`src/rtl/flash_arbiter.sv`:
```
// flash_arbiter: grants icache/dcache miss reads onto the single SPI flash read port,
// sequences each read with abort and timeout. Optional FLASH_ARB_LASTWORD_EN adds a last-word buffer.
module flash_arbiter #(
   parameter int STARVE_MAX = 4,
   parameter int TIMEOUT    = 1023
) (
   input  logic        CLK,
   input  logic        resetn,
   input  logic        ic_req,
   input  logic [19:0] ic_addr,
   output logic        ic_valid,
   input  logic        dc_req,
   input  logic [19:0] dc_addr,
   output logic        dc_valid,
   output logic [31:0] rd_data,
   output logic        rd_err,
   output logic        fl_req,
   output logic [19:0] fl_addr,
   input  logic        fl_ready,
   input  logic [31:0] fl_data,
   output logic [1:0]  grant
);

   localparam int SW = ($clog2(STARVE_MAX + 1) > 3) ? $clog2(STARVE_MAX + 1) : 3;
   localparam int TW = (TIMEOUT > 1) ? $clog2(TIMEOUT + 1) : 1;
   localparam logic [SW-1:0] STARVE_LIM = SW'(STARVE_MAX);
   localparam logic [TW-1:0] TIMER_LIM  = TW'(TIMEOUT);

   // Grant encoding mirrors the flash controller's mode select.
   localparam logic [1:0] GNT_NONE = 2'b00;
   localparam logic [1:0] GNT_DC   = 2'b01;
   localparam logic [1:0] GNT_IC   = 2'b10;

   typedef enum logic [1:0] {
      ST_IDLE = 2'd0,
      ST_WAIT = 2'd1,
      ST_RESP = 2'd2
   } state_e;

   state_e          state_q, state_d;
   logic [SW-1:0]   starve_q, starve_d;
   logic [TW-1:0]   timer_q, timer_d;
   logic            fl_req_q, fl_req_d;
   logic [19:0]     fl_addr_q, fl_addr_d;
   logic [1:0]      grant_q, grant_d;
   logic            ic_valid_q, ic_valid_d;
   logic            dc_valid_q, dc_valid_d;
   logic [31:0]     rd_data_q, rd_data_d;
   logic            rd_err_q, rd_err_d;

   logic            pick_ic;
   logic [19:0]     sel_addr;
   logic            granted_req;
   logic            timed_out;
   logic            lw_hit;
   logic [31:0]     lw_rdata;

   assign pick_ic     = ic_req && (!dc_req || (starve_q == STARVE_LIM));
   assign sel_addr    = pick_ic ? ic_addr : dc_addr;
   assign granted_req = (grant_q == GNT_IC) ? ic_req : dc_req;
   assign timed_out   = (timer_q == TIMER_LIM);

`ifdef FLASH_ARB_LASTWORD_EN
   logic        lw_valid_q, lw_valid_d;
   logic [19:0] lw_addr_q, lw_addr_d;
   logic [31:0] lw_data_q, lw_data_d;

   always_comb begin
      lw_valid_d = lw_valid_q;
      lw_addr_d  = lw_addr_q;
      lw_data_d  = lw_data_q;
      if (state_q == ST_WAIT && granted_req) begin
         if (fl_ready) begin
            lw_valid_d = 1'b1;
            lw_addr_d  = fl_addr_q;
            lw_data_d  = fl_data;
         end else if (timed_out) begin
            lw_valid_d = 1'b0;
         end
      end
   end

   always_ff @(posedge CLK) begin
      // NOTE: the buffer is a plain register, so reset its address and data too, not just valid.
      if (!resetn) begin
         lw_valid_q <= 1'b0;
         lw_addr_q  <= '0;
         lw_data_q  <= '0;
      end else begin
         lw_valid_q <= lw_valid_d;
         lw_addr_q  <= lw_addr_d;
         lw_data_q  <= lw_data_d;
      end
   end

   assign lw_hit   = lw_valid_q && (lw_addr_q == sel_addr);
   assign lw_rdata = lw_data_q;
`else
   assign lw_hit   = 1'b0;
   assign lw_rdata = '0;
`endif

   always_comb begin
      // NOTE: every _d takes its held value first, so no path through the case infers a latch.
      state_d    = state_q;
      starve_d   = starve_q;
      timer_d    = timer_q;
      fl_req_d   = fl_req_q;
      fl_addr_d  = fl_addr_q;
      grant_d    = grant_q;
      ic_valid_d = 1'b0;
      dc_valid_d = 1'b0;
      rd_data_d  = rd_data_q;
      rd_err_d   = rd_err_q;

      unique case (state_q)
         ST_IDLE: begin
            if (ic_req || dc_req) begin
               grant_d   = pick_ic ? GNT_IC : GNT_DC;
               fl_addr_d = sel_addr;
               timer_d   = '0;
               if (pick_ic || !ic_req) begin
                  starve_d = '0;
               end else if (starve_q != STARVE_LIM) begin
                  starve_d = starve_q + 1'b1;
               end
               if (lw_hit) begin
                  state_d    = ST_RESP;
                  rd_data_d  = lw_rdata;
                  rd_err_d   = 1'b0;
                  ic_valid_d = pick_ic;
                  dc_valid_d = !pick_ic;
               end else begin
                  state_d  = ST_WAIT;
                  fl_req_d = 1'b1;
               end
            end
         end
         ST_WAIT: begin
            timer_d = timer_q + 1'b1;
            // Abort outranks a same-cycle fl_ready; that data is dropped.
            if (!granted_req) begin
               state_d  = ST_IDLE;
               fl_req_d = 1'b0;
               grant_d  = GNT_NONE;
            end else if (fl_ready || timed_out) begin
               state_d    = ST_RESP;
               fl_req_d   = 1'b0;
               rd_data_d  = fl_ready ? fl_data : '0;
               rd_err_d   = !fl_ready;
               ic_valid_d = (grant_q == GNT_IC);
               dc_valid_d = (grant_q == GNT_DC);
            end
         end
         ST_RESP: begin
            state_d  = ST_IDLE;
            grant_d  = GNT_NONE;
            rd_err_d = 1'b0;
         end
         default: state_d = ST_IDLE;
      endcase
   end

   always_ff @(posedge CLK) begin
      // NOTE: non-blocking assignments so every register samples pre-edge values together.
      if (!resetn) begin
         state_q    <= ST_IDLE;
         starve_q   <= '0;
         timer_q    <= '0;
         fl_req_q   <= 1'b0;
         fl_addr_q  <= '0;
         grant_q    <= GNT_NONE;
         ic_valid_q <= 1'b0;
         dc_valid_q <= 1'b0;
         rd_data_q  <= '0;
         rd_err_q   <= 1'b0;
      end else begin
         state_q    <= state_d;
         starve_q   <= starve_d;
         timer_q    <= timer_d;
         fl_req_q   <= fl_req_d;
         fl_addr_q  <= fl_addr_d;
         grant_q    <= grant_d;
         ic_valid_q <= ic_valid_d;
         dc_valid_q <= dc_valid_d;
         rd_data_q  <= rd_data_d;
         rd_err_q   <= rd_err_d;
      end
   end

   assign fl_req   = fl_req_q;
   assign fl_addr  = fl_addr_q;
   assign grant    = grant_q;
   assign ic_valid = ic_valid_q;
   assign dc_valid = dc_valid_q;
   assign rd_data  = rd_data_q;
   assign rd_err   = rd_err_q;

endmodule

```
`config.mk`:
```
export PLATFORM = ihp-sg13g2
export DESIGN_NAME = flash_arbiter
export DESIGN_NICKNAME = d
export VERILOG_FILES = /design/src/rtl/flash_arbiter.sv
export SDC_FILE = /design/constraint.sdc
export NUM_CORES = 1
export LEC_CHECK = 0
export BUFFER_PORTS_ARGS = -buffer_cell sg13g2_buf_1
export CAP_MARGIN = 5
export CORE_ASPECT_RATIO = 1.4
export CORE_MARGIN = 25
export CORE_UTILIZATION = 50
export CTS_CLUSTER_DIAMETER = 60
export CTS_CLUSTER_SIZE = 6
export DETAILED_ROUTE_END_ITERATION = 7
export GPL_ROUTABILITY_DRIVEN = 0
export HOLD_SLACK_MARGIN = 0.15
export PLACE_DENSITY = 0.77
export SLEW_MARGIN = 20
export SYNTH_ARGS = -nofsm -noshare
export SYNTH_HDL_FRONTEND = slang
export SYNTH_SLANG_ARGS = --single-unit
```
`constraint.sdc`:
```
create_clock -name CLK -period 1.5 [get_ports CLK]
set_clock_uncertainty 0.1 [all_clocks]
set_input_delay 0.45 -clock CLK [delete_from_list [all_inputs] [get_ports CLK]]
set_output_delay 0.45 -clock CLK [all_outputs]
set_load 0.03 [all_outputs]
```
---- After elaboration in Yosys (flattened, before gate mapping) ----
Index checks and enable logic that the tools add are counted.
storage, ports and cells
  output and inout port bits .............. 58
  memories ................................ 0
  input bits .............................. 77
  bits in latches ......................... 0
  register bits ........................... 73
  bits in read-only memories .............. 0
  bits in writable memories ............... 0
  logic and storage cells ................. 68
cells by class
  bitwise operators ....................... 0
  mux-type cells .......................... 22
  divide/modulo/power cells ............... 0
  shift-type cells ........................ 0
  reduce and logical (&&, ||, !) cells .... 22
  eq/ne operators ......................... 12
  add/subtract/negate cells ............... 2
  multipliers ............................. 0
  magnitude comparators ................... 0
operators by type and width
  operator               count
  $mux 32                1
  $mux 20                1
  $pmux 10 s2            1
  $reduce_and 3->1       5
  $mux 2                 6
  $add 10x1->10 const B  1
  $eq 10x10->1 const B   1
  $mux 10                1
  $ne 2x2->1 const B     4
  $mux 1                 6
  $mux 3                 2
  $ne 3x3->1 const B     2
  $pmux 2 s3             1
  $reduce_and 2->1       3
  $reduce_bool 2->1      3
  $eq 2x1->1 const B     2
  $eq 2x2->1 const B     2
  $logic_or 1x1->1       4
  $pmux 1 s2             2
  $pmux 2 s2             1
  $reduce_and 4->1       1
  $add 3x1->3 const B    1
  $eq 3x3->1 const B     1
  $logic_not 1->1        3
  3 further kinds        3

---- Depth between registers and ports, before layout ----
Gate-level depths: netlist of the first run.
  depth after elaboration ................. 6
  mapped depth ............................ 8
  mapped depth without buffers ............ 4

---- Least setup slack after synthesis of the first run ----
OpenSTA, ideal clock, no wires.
  path type ............................... in2reg
  start ................................... input port dc_req
  end ..................................... register grant_q[0], in the netlist grant[0]
  buffers on the path ..................... 2
  setup slack ............................. 190 ps
  required time ........................... 1278 ps
  arrival ................................. 1088 ps
  stages on the path ...................... 6
  cell sequence ........................... buf_4 nor3_1 or2_2 buf_2 a22oi_1 mux2_1
on the way
  longest elaborated chain between the ends .. 6
  elaborated cells on any way between the ends .. 11
  classes of those cells .................. eq/ne: 2; mux: 4; reduce/logical: 5
ends and longest elaborated chain
  item                  RTL line  RTL
  start, declared       12        input logic dc_req,
  $logic_not 1->1       58        assign pick_ic = ic_req && (!dc_req || (starve_q == STARVE_LIM));
  $logic_or 1x1->1      58
  $logic_and 1x1->1     58
  $mux 2                119       grant_d = pick_ic ? GNT_IC : GNT_DC;
  $mux 2                118       if (ic_req || dc_req) begin
  $pmux 2 s3            116       unique case (state_q)
  end signal, assigned  183       grant_q <= grant_d;
  end, declared         45        logic [1:0] grant_q, grant_d;
Parallel ways exist; a longest one is shown, timed or not. The select of a mux whose other input is x is not followed.
A chain may end at the register's enable or synchronous reset.

---- Final worst setup path of the first run ----
  start ................................... register timer_q[0]
  end ..................................... register rd_data_q[14], in the netlist rd_data[14]
on the way
  longest elaborated chain between the ends .. 3
ends and longest elaborated chain
  item                               RTL line  RTL
  start, declared                    42        logic [TW-1:0] timer_q, timer_d;
  start signal, assigned             180       timer_q <= timer_d;
  $eq 10x10->1                       61        assign timed_out = (timer_q == TIMER_LIM);
  $logic_or 1x1->1                   146       end else if (fl_ready || timed_out) begin
  $reduce_and 3->1 (no source line)  --
  end signal, assigned               186       rd_data_q <= rd_data_d;
  end, declared                      48        logic [31:0] rd_data_q, rd_data_d;
Every way passes these cells.

==> metrics.sh, run 1 <==
DIE-WIDTH_UM=157.2
LAYOUT.CELLS.MOST_COMMON_LIST='buf_1 (195), nand3_1 (107), dfrbpq_1 (73), tiehi (73), o21ai_1 (59)'
POST_CTS.REPAIR.SETUP_BUFFERS=0
PWR-SHARE-CLK_PCT=39.3
ROUTED_WL_UM=19210
DIE_OUTLINE_AREA_UM2=31440
WL_PER_CELL_UM=25.44
POWER.IR.VDD_WORST_uV=5821
POWER.STATIC_LEAKAGE_uW=0.4043
SINK_COUNT=73
CORE_AREA_UM2=15710
HOLD-PATH-ENDPOINT='timer_q[2]$_SDFFE_PN0P_'
WL_METAL3_UM=8248
DIEHEIGHT_UM=200.0
VIASPERCELL=5.943
GRT_SETUP_UNREPAIRED='no'
WIRELENGTH_METAL2_UM=10160
SYNTHESIS.YOSYS.WARNINGS=1
SYNTHTOLAYOUTAREAGROWTH_PCT=26.45
TIMING.REG2REG.WORST_PATH_DEPTH=6
SYNTH-SEQ-AREA-SHARE_PCT=44.48
WORST_SKEW_PAIR_LATENCY_NS=0.29
TIMING.FINAL.SETUP_VIOLATIONS=0
TRITONCTS='built'
TAP_CELLS=0
PERIOD_MINUS_SLACK_NS=1.343
INTPOWER_uW=4629
TIMING.HOLD.WORST_PATH_DEPTH=2
DRT_DRC_VIOLATIONS_LEFT=0
TIMING.HOLD.WORST.CLASS='reg2reg'
CTS-HOLD-FIX-BUFFERS=0
FAILED_CHECKS='fanout limit'
WORSTPATHARRIVAL_NS=1.41
GRT_PASS1_VIAS=4498
HTREE_NUM_LEVELS=4
MAX-CAP-VIOLATIONS=0
IOS=135
YS_FF_LATCH=73
POWER.SHARE.SEQUENTIAL_PCT=49.3
MAX_SLEW_MARGIN_PCT=91.99
CRITPATHCAPTURETYPE='register'
MAXCLOCKFREQUENCY_GHz=0.7446
WORST-ENDPOINT-REQUIRED_NS=1.57
CLK_PIN_SLEW_NS=0.03
TIMING.FINAL.HOLD_VIOLATIONS=0
LAYOUT.NETS=827
FANOUT_VIOLATIONS=1
IO_BUFFERS=134
ROUTE.VIAS.TOTAL=4487
DRT_PASS1_ITERATIONS=4
FLOP2FLOP_SETUP_SLACK_NS=0.16
HOLD_WS_NS=0.1959
TRITONCTS.NUM_BUFFERS=17
MAX_CLOCK_BUF_DEPTH=2
DR_WL_METAL4_UM=800
LAUNCH_POINT_OF_THE_WORST_HOLD_PATH='timer_q[2]$_SDFFE_PN0P_'
CTS_ROOT_BUF='buf_8'
GLOBAL_ROUTE_WIRE_LENGTH_BEFORE_REPAIR_UM=29880
POST_SYNTHESIS_CELL_AREA_UM2=8040
PIN_COUNT_OF_THE_BIGGEST_NET_ENTERING_GLOBAL_ROUTING=17
P_COMB_SHARE_PCT=11.4
MIN_PERIOD_OVER_PERIOD_PCT=89.53
POWER_SWITCHING_SHARE_PCT=19.86
LEADING_CELL_TYPE_IN_THE_LAYOUT_FILL_AND_TAPS_EXCLUDED='buf_1'
WORST-SLEW-PIN-TRANSITION_NS=0.2008
TIMING.RR.END='rd_data[14]$_SDFFE_PN0P_'
TIMING.SETUP.CRITICAL_PATH_CLASS='reg2reg'
DETAIL-ROUTE-ANTENNA-NETS=0
INITIAL_UTILIZATION_PCT=51.18
PLACE.DETAILED.HPWL_UM=15400
SETUP.WORST_PATH.START_CLASS='register'
GLOBAL_ROUTE.OVERFLOW_TOTAL=0
GRT_UTIL_ALL_LAYERS_PCT=8.528
SYNTH.LIB_CELLS_USED.DISTINCT=35
CTS_RESIZED=0
AVGSYNTHCELLAREA_UM2=15.92
NUM_ANTENNA_CELLS=0
STD_CELL_ROWS=39
CRIT_FANOUT=8
TOTAL_OF_FILL_CELLS_IN_THE_FINISHED_DESIGN=818
OUTCOME='complete, but fails checks'
SWITCHING_POWER_uW=1147
POWER_PER_CELL_AREA_nW_PER_UM2=568.1
SLEW_VIOLATIONS=0
UTILIZATION_PCT=64.71
POST_ROUTE_CELLS_DRIVE_ABOVE_1_SHARE_PCT=5.695
SYNTHCELLS=505
TOP_LAYER_USED='Metal4'
GRT_ANTENNA_BEFORE_REPAIR=0
CRITICAL_PATH.REG2REG.STARTPOINT='timer_q[0]$_SDFFE_PN0P_'
DETAILEDROUTE.FIRSTITERATIONVIOLATIONS=332
==> metrics by stage <==
stage	instances	worst slack, ns	total power (uW)	instance area [um^2]	TNS, ns
floorplan	577	0.1901	3345	8562	0
CTS	755	0.1423	5818	10170	0
global route	755	0.03036	5974	10170	0
detailed placement	731	-0.04438	3519	9379	-0.4652
finish	755	0.1570	5776	10170	0
global placement	731	0.01750	3502	9379	0
==> power by group through the flow <==
stage          Sequential, uW  Clock (uW)  Combinational [uW]
2_1_floorplan            2960           0                 381
3_3_place_gp             2870           0                 635
3_5_place_dp             2870           0                 650
4_1_cts                  2850        2320                 655
5_1_grt                  2860        2390                 724
6_report                 2850        2270                 658
==> registers in the layout (all words and copies together) (netlist names) <==
signal    count
starve_q      3
grant         2
ic_valid      1
fl_addr      20
rd_data      32
state_q       2
rd_err        1
timer_q      10
dc_valid      1
fl_req        1
==> worst max-delay path by stage <==
stage	from	to	slack, ns	depth (start not counted)
2_1_floorplan	dc_req	grant[0]$_SDFFE_PN0P_	0.19	6
3_3_place_gp	dc_req	rd_data[5]$_SDFFE_PN0P_	0.02	6
3_5_place_dp	dc_req	rd_data[19]$_SDFFE_PN0P_	-0.04	6
4_1_cts	grant[1]$_SDFFE_PN0P_	rd_data[28]$_SDFFE_PN0P_	0.14	5
5_1_grt	grant[1]$_SDFFE_PN0P_	rd_data[28]$_SDFFE_PN0P_	0.03	5
6_report	timer_q[0]$_SDFFE_PN0P_	rd_data[14]$_SDFFE_PN0P_	0.16	6
==> cell families after synthesis <==
| group | after synthesis | share of synthesized area (%) |
|---|---|---|
| compound gates | 100 | 11.60 |
| xor+xnor | 1 | 0.1805 |
| mux | 5 | 1.128 |
| other cells | 1 | 0.09027 |
| buf+inv | 65 | 11.15 |
| flops | 73 | 44.48 |
| simple gates | 260 | 31.37 |
==> synth_stat cells (all sizes together) <==
master	n	area, um^2
a21o	1	12.70
a21oi	34	308.4
a221oi	3	43.55
a22oi	3	32.55
and2	42	381.0
and3	2	25.40
and4	6	87.09
buf	58	851.0
dfrbpq	73	3576
inv	7	45.36
mux2	5	90.72
nand2	8	65.32
nand2b	2	23.59
nand3	107	970.7
nand3b	23	292.1
nand4	4	43.55
nor2	11	87.09
nor2b	6	54.43
nor3	26	243.1
nor4	21	228.6
o21ai	59	535.2
or2	2	19.96
tiehi	1	7.258
xor2	1	14.52
==> worst max-delay path: stages (launching register included) <==
cell,delay [ns]
dfrbpq_1,0.23
and3_1,0.25
nand4_1,0.14
buf_1,0.17
buf_1,0.17
nand3_1,0.08
nand3_1,0.08
==> cell type report <==
class	count	area [um^2]	share of cell area [%]
clock buffers	17	749.3	7.371
repair buffers	212	1667	16.40
tie cells	73	529.8	5.211
inverters	7	45.36	0.4462
multi-input cells	366	3560	35.02
clock inverters	7	38.10	0.3748
flip-flops and latches	73	3576	35.18
==> per-layer routing <==
metal | up-vias | GRT usage, %
Metal1 | 2296 | -
Metal2 | 2028 | 22.60
Metal3 | 163 | 12.46
Metal4 | 0 | 0.1606
Metal5 | - | 0
(Power assumes the default switching activity.)
==> inputs of run 2 (changes only) <==
--- a/config.mk
+++ b/config.mk
@@ -7,15 +7,17 @@
 export LEC_CHECK = 0
 export BUFFER_PORTS_ARGS = -buffer_cell sg13g2_buf_1
 export CAP_MARGIN = 5
+export CELL_PAD_IN_SITES_DETAIL_PLACEMENT = 0
+export CELL_PAD_IN_SITES_GLOBAL_PLACEMENT = 1
 export CORE_ASPECT_RATIO = 1.4
 export CORE_MARGIN = 25
-export CORE_UTILIZATION = 50
+export CORE_UTILIZATION = 42
 export CTS_CLUSTER_DIAMETER = 60
 export CTS_CLUSTER_SIZE = 6
 export DETAILED_ROUTE_END_ITERATION = 7
 export GPL_ROUTABILITY_DRIVEN = 0
 export HOLD_SLACK_MARGIN = 0.15
-export PLACE_DENSITY = 0.77
+export PLACE_DENSITY_LB_ADDON = 0.1
 export SLEW_MARGIN = 20
 export SYNTH_ARGS = -nofsm -noshare
 export SYNTH_HDL_FRONTEND = slang
==> run 2 against run 1 <==
Effect of this change:
- the flow still finishes with violations (fanout limit)
- design area rose by 1.1%
- register-to-register slack barely moved
- via count fell by 4.8%
- core utilization fell by 9.0 points
- count of clock-buffer cells in the layout did not move
- setup slack got worse by 0.0049 ns
- non-clock buffer count fell by 1
- maximum frequency fell by 0.36%
- routed wire length fell by 0.29%
- combinational power rose by 3.3%
- first-iteration DRC count fell by 37%
- hold slack improved by 0.0098 ns
- critical endpoint is now rd_data[8]$_SDFFE_PN0P_
- highest routed layer unchanged
==> metrics.sh, run 2 (synthesized netlist as in run 1, its figures left out) <==
OUTCOME='complete, but fails checks'
FAILED_CHECKS='fanout limit'
CORE_AREA_UM2=18440  # +17%
PLACED_CELLS_INCL_TAPS=730  # -0.14%
LARGEST_INCREMENTAL_DELAY_ON_THE_CRITICAL_PATH_NS=0.20  # -0.05 ns
GRT_ANTENNA_BEFORE_REPAIR=0  # unchanged
LARGEST_REG_FLOPS=32  # unchanged
CP_CELL_SEQUENCE='nor2b_2 -> mux2_1 -> buf_8 -> buf_4 -> buf_1 -> nand3_1 -> nand3_1'
HTREE_NUM_LEVELS=4  # unchanged
DETAILEDROUTE.FIRSTITERATIONVIOLATIONS=209  # -37%
TIMING.HOLD.WORST.CLASS='reg2reg'
SYNTHTOLAYOUTAREAGROWTH_PCT=27.89
DRT_PASS1_ITERATIONS=4  # unchanged
CTS_ROOT_BUF='buf_8'
TIMING.FINAL.SETUP_VIOLATIONS=0  # unchanged
CPMAXSTAGEDELAYCELL='dfrbpq_1'
SETUP.WORST_PATH.START_CLASS='register'
PLACE.DETAILED.HPWL_UM=15800  # +2.6%
POST_LAYOUT_NONFILLER_INSTANCES=754  # -0.13%
GLOBAL_ROUTE.USAGE.METAL4_PCT=0.07566  # -0.085 points
DETAIL-ROUTE-ANTENNA-NETS=0  # unchanged
POST_ROUTE_CELLS_DRIVE_ABOVE_1_SHARE_PCT=7.029  # +1.3 points
IO_BUFFERS=134  # unchanged
WORST_SKEW_PAIR_LATENCY_NS=0.30  # about the same
MAX-CAP-VIOLATIONS=0  # unchanged
CLK_PIN_SLEW_NS=0.03  # about the same
TOTAL_OF_FILL_CELLS_IN_THE_FINISHED_DESIGN=1079  # +32%
GLOBAL_ROUTE.OVERFLOW_TOTAL=0  # unchanged
TRITONCTS='built'
WL_PER_CELL_UM=25.40  # -0.15%
CRIT_TOP_CELL='nand3_1'
TRITONCTS.NUM_BUFFERS=17  # unchanged
FANOUT_VIOLATIONS=1  # unchanged
GLOBALROUTE.BUSIESTLAYER='Metal2'
GLOBAL_ROUTE_WIRE_LENGTH_BEFORE_REPAIR_UM=29820  # -0.19%
WORST-ENDPOINT-REQUIRED_NS=1.58  # about the same
DIE_OUTLINE_AREA_UM2=35670  # +13%
CRITPATHCAPTURETYPE='register'
POWER.STATIC_LEAKAGE_uW=0.5617  # +39%
PERIOD_MINUS_SLACK_NS=1.348  # +0.004893 ns
TIMING.SETUP.CRITICAL_PATH_CLASS='reg2reg'
CRIT_FANOUT=8  # unchanged
TIMING.REG2REG.WORST_PATH_DEPTH=7  # +1
DIEHEIGHT_UM=213.7  # +6.8%
IOS=135  # unchanged
GLOBAL_ROUTE.USAGE.METAL3_PCT=12.18  # -0.29 points
SINK_COUNT=73  # unchanged
DIE-WIDTH_UM=166.9  # +6.2%
MAXCLOCKFREQUENCY_GHz=0.7419  # -0.36%
LAYOUT.CELLS.MOST_COMMON_LIST='buf_1 (185), nand3_1 (107), dfrbpq_1 (73), tiehi (73), o21ai_1 (59)'
CRITICAL_PATH.REG2REG.STARTPOINT='grant[1]$_SDFFE_PN0P_'
MAX_CLOCK_BUF_DEPTH=2  # unchanged
PWR_TOTAL_uW=5796  # +0.35%
POWER_PER_CELL_AREA_nW_PER_UM2=563.7  # -0.78%
INITIAL_UTILIZATION_PCT=43.60  # -7.6 points
PIN_COUNT_OF_THE_BIGGEST_NET_ENTERING_GLOBAL_ROUTING=17  # unchanged
CRIT_PATH_START='grant[1]$_SDFFE_PN0P_'
DRT_DRC_VIOLATIONS_LEFT=0  # unchanged
GRT_SETUP_UNREPAIRED='no'
POWER.IR.VDD_WORST_uV=6688  # +15%
GLOBALROUTEMETAL2UTIL_PCT=17.81  # -4.8 points
TIMING.FINAL.HOLD_VIOLATIONS=0  # unchanged
POST_CTS.REPAIR.SETUP_BUFFERS=0  # unchanged
GRT_UTIL_ALL_LAYERS_PCT=7.356  # -1.2 points
MIN_PERIOD_OVER_PERIOD_PCT=89.86  # +0.33 points
CTS-HOLD-FIX-BUFFERS=0  # unchanged
NUM_ANTENNA_CELLS=0  # unchanged
SLEW_VIOLATIONS=0  # unchanged
MAX_SLEW_MARGIN_PCT=88.34  # -3.7 points
ROUTED_WL_UM=19150  # -0.29%
LAUNCH_POINT_OF_THE_WORST_HOLD_PATH='timer_q[2]$_SDFFE_PN0P_'
TIMING.HOLD.WORST_PATH_DEPTH=2  # unchanged
LEADING_CELL_TYPE_IN_THE_LAYOUT_FILL_AND_TAPS_EXCLUDED='buf_1'
GRT_PASS1_VIAS=4471  # -0.60%
WORSTPATHARRIVAL_NS=1.42  # about the same
TAP_CELLS=0  # unchanged
WORST-SLEW-PIN-TRANSITION_NS=0.2924  # +0.09166 ns
VIASPERCELL=5.663  # -4.7%
STD_CELL_ROWS=42  # +7.7%
ROUTE.VIAS.TOTAL=4270  # -4.8%
LAYOUT.NETS=826  # -0.12%
==> run 2: area by class of cell <==
| cell class | instances | area [um^2] | share of cell area (%) |
|---|---|---|---|
| clock buffer | 17 | 749.3 | 7.288 |
| clock inverter | 7 | 38.10 | 0.3706 |
| inverter | 7 | 45.36 | 0.4412 |
| multi-input combinational | 366 | 3563 | 34.66 |
| sequential | 73 | 3576 | 34.78 |
| tie | 73 | 529.8 | 5.153 |
| timing repair buffer | 211 | 1780 | 17.31 |
==> run 2: worst paths after layout <==
| kind | end | slack, ns |
|---|---|---|
| setup / recovery | rd_data[8]$_SDFFE_PN0P_ | 0.15 |
| hold / removal | timer_q[2]$_SDFFE_PN0P_ | 0.21 |
| setup reg to reg | rd_data[8]$_SDFFE_PN0P_ | 0.15 |
| hold reg to reg | timer_q[2]$_SDFFE_PN0P_ | 0.21 |
==> run 2: through the flow <==
step	TNS, ns	area, um^2	utilization [%]	setup slack [ns]	hold slack, ns
floorplan	0	8562	-	0.1901	0.1735
global placement	0	9484	51.43	0.008404	0.1858
CTS	0	10280	55.74	0.06416	0.2115
detailed placement	-0.2535	9491	51.47	-0.03192	0.1998
global route	0	10280	55.76	0.01521	0.2313
finish	0	10280	55.76	0.1521	0.2057
==> run 2: what timing repair did <==
item,in CTS,in global routing
gates resized for setup,0,1
endpoints found under the hold margin,0,0
endpoints found under the setup margin,0,11
==> run 2: critical path: cells and delay by family (launching register included) <==
| family | cells | cell delay (ns) |
|---|---|---|
| buf+inv | 3 | 0.38 |
| flops | 1 | 0.20 |
| mux | 1 | 0.18 |
| simple gates | 3 | 0.36 |
==> run 2: where the power goes <==
part           switching [uW]  total (uW)  internal, uW
clock                     660        2270          1610
sequential               49.4        2850          2800
combinational             434         680           246
==> run 2: per-layer routing <==
metal | routed length [um] | up-vias
Metal1 | - | 2300
Metal2 | 9602 | 1880
Metal3 | 9138 | 90
Metal4 | 410 | 0
Metal5 | 0 | -
==> inputs of run 3 (changes only) <==
==> constraint.sdc (replaced) <==
create_clock -name CLK -period 1.4 [get_ports CLK]
set_clock_uncertainty 0.1 [all_clocks]
set_input_delay 0.42 -clock CLK [delete_from_list [all_inputs] [get_ports CLK]]
set_output_delay 0.42 -clock CLK [all_outputs]
set_load 0.03 [all_outputs]
==> run 3 against run 2 <==
Effect of this change:
- critical path depth down 3
- count of clock-buffer cells in the layout is the same
- hold slack hardly changed
- clock power increased by 7%
- critical path type unchanged
- global-route usage about the same
- register-to-register slack got worse by 0.04 ns
- maximum frequency rose by 4.7%
- critical endpoint is now ic_valid$_SDFF_PN0_
- via count up 2.9%
- first-iteration DRC count rose by 2.4%
- the flow still finishes with violations (fanout limit)
- die area unchanged
- non-clock buffer count increased by 8
==> metrics.sh, run 3 (synthesized netlist as in run 1, its figures left out) <==
GRT_ANTENNA_BEFORE_REPAIR=0  # unchanged
SETUP_SLACK_OF_THE_CRITICAL_PATH_AFTER_LAYOUT_NS=0.1124  # -0.03969 ns
POST_PLACEMENT_SETUP_SLACK_NS=-0.02227  # +0.009651 ns
PLACE.DETAILED.HPWL_UM=15680  # -0.77%
POWER_PER_CELL_AREA_nW_PER_UM2=596.2  # +5.8%
LAYOUT.CELLS.MOST_COMMON_LIST='buf_1 (180), nand3_1 (107), dfrbpq_1 (73), tiehi (73), o21ai_1 (59)'
TIMING.FINAL.SETUP_VIOLATIONS=0  # unchanged
IOS=135  # unchanged
DRT_DRC_VIOLATIONS_LEFT=0  # unchanged
WL_METAL3_UM=9074  # -0.70%
TIMING.SETUP.CRITICAL_PATH_CLASS='reg2reg'
LARGEST_REG_FLOPS=32  # unchanged
CRITPATHCAPTURETYPE='register'
WORST-ENDPOINT-REQUIRED_NS=1.48  # -0.10 ns
GRT_UTIL_ALL_LAYERS_PCT=7.345  # -0.011 points
LAYOUT.NETS=834  # +0.97%
POWER.IR.VDD_WORST_uV=7537  # +13%
MAX_SLEW_MARGIN_PCT=88.88  # +0.54 points
ROUTE.VIAS.TOTAL=4392  # +2.9%
GLOBAL_ROUTE_WIRE_LENGTH_BEFORE_REPAIR_UM=29770  # -0.17%
STD_CELL_ROWS=42  # unchanged
MAX_CLOCK_BUF_DEPTH=2  # unchanged
VIASPERCELL=5.764  # +1.8%
WIRELENGTH_METAL2_UM=9567  # -0.36%
INITIAL_UTILIZATION_PCT=43.60  # unchanged
GLOBAL_ROUTE.OVERFLOW_TOTAL=0  # unchanged
GLOBAL_ROUTE.USAGE.METAL3_PCT=12.00  # -0.18 points
TIMING.HOLD.WORST.CLASS='reg2reg'
DETAILEDROUTE.FIRSTITERATIONVIOLATIONS=214  # +2.4%
FINAL_DESIGN_AREA_NO_FILL_UM2=10460  # +1.7%
MAXCLOCKFREQUENCY_GHz=0.7766  # +4.7%
WL_PER_CELL_UM=25.06  # -1.3%
SLEW_VIOLATIONS=0  # unchanged
PERIOD_MINUS_SLACK_NS=1.288  # -0.06032 ns
DR_WL_METAL4_UM=433  # +5.6%
GRT_PASS1_VIAS=4496  # +0.56%
SETUP.WORST_PATH.START_CLASS='register'
PLACED_CELL_AREA_UM2=9671  # +1.9%
DIE_OUTLINE_AREA_UM2=35670  # unchanged
GLOBAL_ROUTE.USAGE.METAL4_PCT=0  # -0.076 points
CORE_AREA_UM2=18440  # unchanged
CLK_PIN_SLEW_NS=0.03  # about the same
PIN_COUNT_OF_THE_BIGGEST_NET_ENTERING_GLOBAL_ROUTING=17  # unchanged
HTREE_NUM_LEVELS=4  # unchanged
TRITONCTS='built'
GLOBALROUTEMETAL2UTIL_PCT=18.07  # +0.26 points
DIE-WIDTH_UM=166.9  # unchanged
GRT_SETUP_UNREPAIRED='no'
WORST_SKEW_PAIR_LATENCY_NS=0.30  # about the same
POWER.STATIC_LEAKAGE_uW=0.5555  # -1.1%
TAP_CELLS=0  # unchanged
UTILIZATION_PCT=56.72  # +0.96 points
SINK_COUNT=73  # unchanged
SETUP_TNS_NS=0  # unchanged
MAX-CAP-VIOLATIONS=0  # unchanged
ROUTED_WL_UM=19090  # -0.30%
TRITONCTS.NUM_BUFFERS=17  # unchanged
FANOUT_VIOLATIONS=1  # unchanged
WORST-SLEW-PIN-TRANSITION_NS=0.2789  # -0.01350 ns
CRIT_FANOUT=8  # unchanged
POST_ROUTE_CELLS_DRIVE_ABOVE_1_SHARE_PCT=8.661  # +1.6 points
IO_BUFFERS=134  # unchanged
WORSTPATHARRIVAL_NS=1.36  # -0.06 ns
DIEHEIGHT_UM=213.7  # unchanged
TIMING.FINAL.HOLD_VIOLATIONS=0  # unchanged
DRT_PASS1_ITERATIONS=4  # unchanged
OUTCOME='complete, but fails checks'
CTS_ROOT_BUF='buf_8'
NUM_ANTENNA_CELLS=0  # unchanged
DETAIL-ROUTE-ANTENNA-NETS=0  # unchanged
FAILED_CHECKS='fanout limit'
MIN_PERIOD_OVER_PERIOD_PCT=91.97  # +2.1 points
CTS-HOLD-FIX-BUFFERS=0  # unchanged
LEADING_CELL_TYPE_IN_THE_LAYOUT_FILL_AND_TAPS_EXCLUDED='buf_1'
SYNTHTOLAYOUTAREAGROWTH_PCT=30.11
GLOBALROUTE.BUSIESTLAYER='Metal2'
-- run 3: cell type report --
type	instances	area [um^2]
Clock inverter	7	38.10
Multi-Input combinational cell	366	3562
Timing Repair Buffer	219	1960
Sequential cell	73	3576
Fill cell	1066	7982
Tie cell	73	529.8
Inverter	7	45.36
Clock buffer	17	749.3
-- run 3: layer usage --
layer | part of all wire (%) | vias to the layer above
Metal2 | 50 | 1976
Metal3 | 48 | 99
Metal4 | 2.3 | 2
Metal1 | - | 2315
Metal5 | 0.094 | -
-- run 3: per-stage QoR --
stage | std cells | hold WS [ns] | power [uW]
2_1_floorplan | 577 | 0.1735 | 3583
3_3_place_gp | 738 | 0.1850 | 3819
3_5_place_dp | 738 | 0.2021 | 3827
4_1_cts | 762 | 0.1950 | 6288
5_1_grt | 762 | 0.1822 | 6468
6_report | 762 | 0.2053 | 6236
-- run 3: power by group --
| part | total [uW] | switching, uW | internal (uW) |
|---|---|---|---|
| sequential | 3050 | 50.7 | 3000 |
| combinational | 752 | 469 | 283 |
| clock | 2440 | 713 | 1720 |
| total | 6240 | 1230 | 5000 |
-- run 3: repair_timing --
| item | in CTS | in global routing |
|---|---|---|
| gates resized for setup | 0 | 1 |
| setup buffers | 0 | 0 |
| endpoints found under the setup margin | 0 | 28 |
-- run 3: worst paths after layout --
| kind | startpoint | to | slack [ns] | cells after the start |
|---|---|---|---|---|
| min reg2reg | timer_q[2]$_SDFFE_PN0P_ | timer_q[2]$_SDFFE_PN0P_ | 0.21 | 2 |
| max | grant[1]$_SDFFE_PN0P_ | ic_valid$_SDFF_PN0_ | 0.11 | 4 |
| max reg2reg | grant[1]$_SDFFE_PN0P_ | ic_valid$_SDFF_PN0_ | 0.11 | 4 |
| min | timer_q[2]$_SDFFE_PN0P_ | timer_q[2]$_SDFFE_PN0P_ | 0.21 | 2 |
-- run 3: worst max-delay path: stages (launching register included) --
cell	delay, ns
dfrbpq_1	0.21
nor2b_1	0.21
mux2_2	0.30
nor2_1	0.15
and4_1	0.19
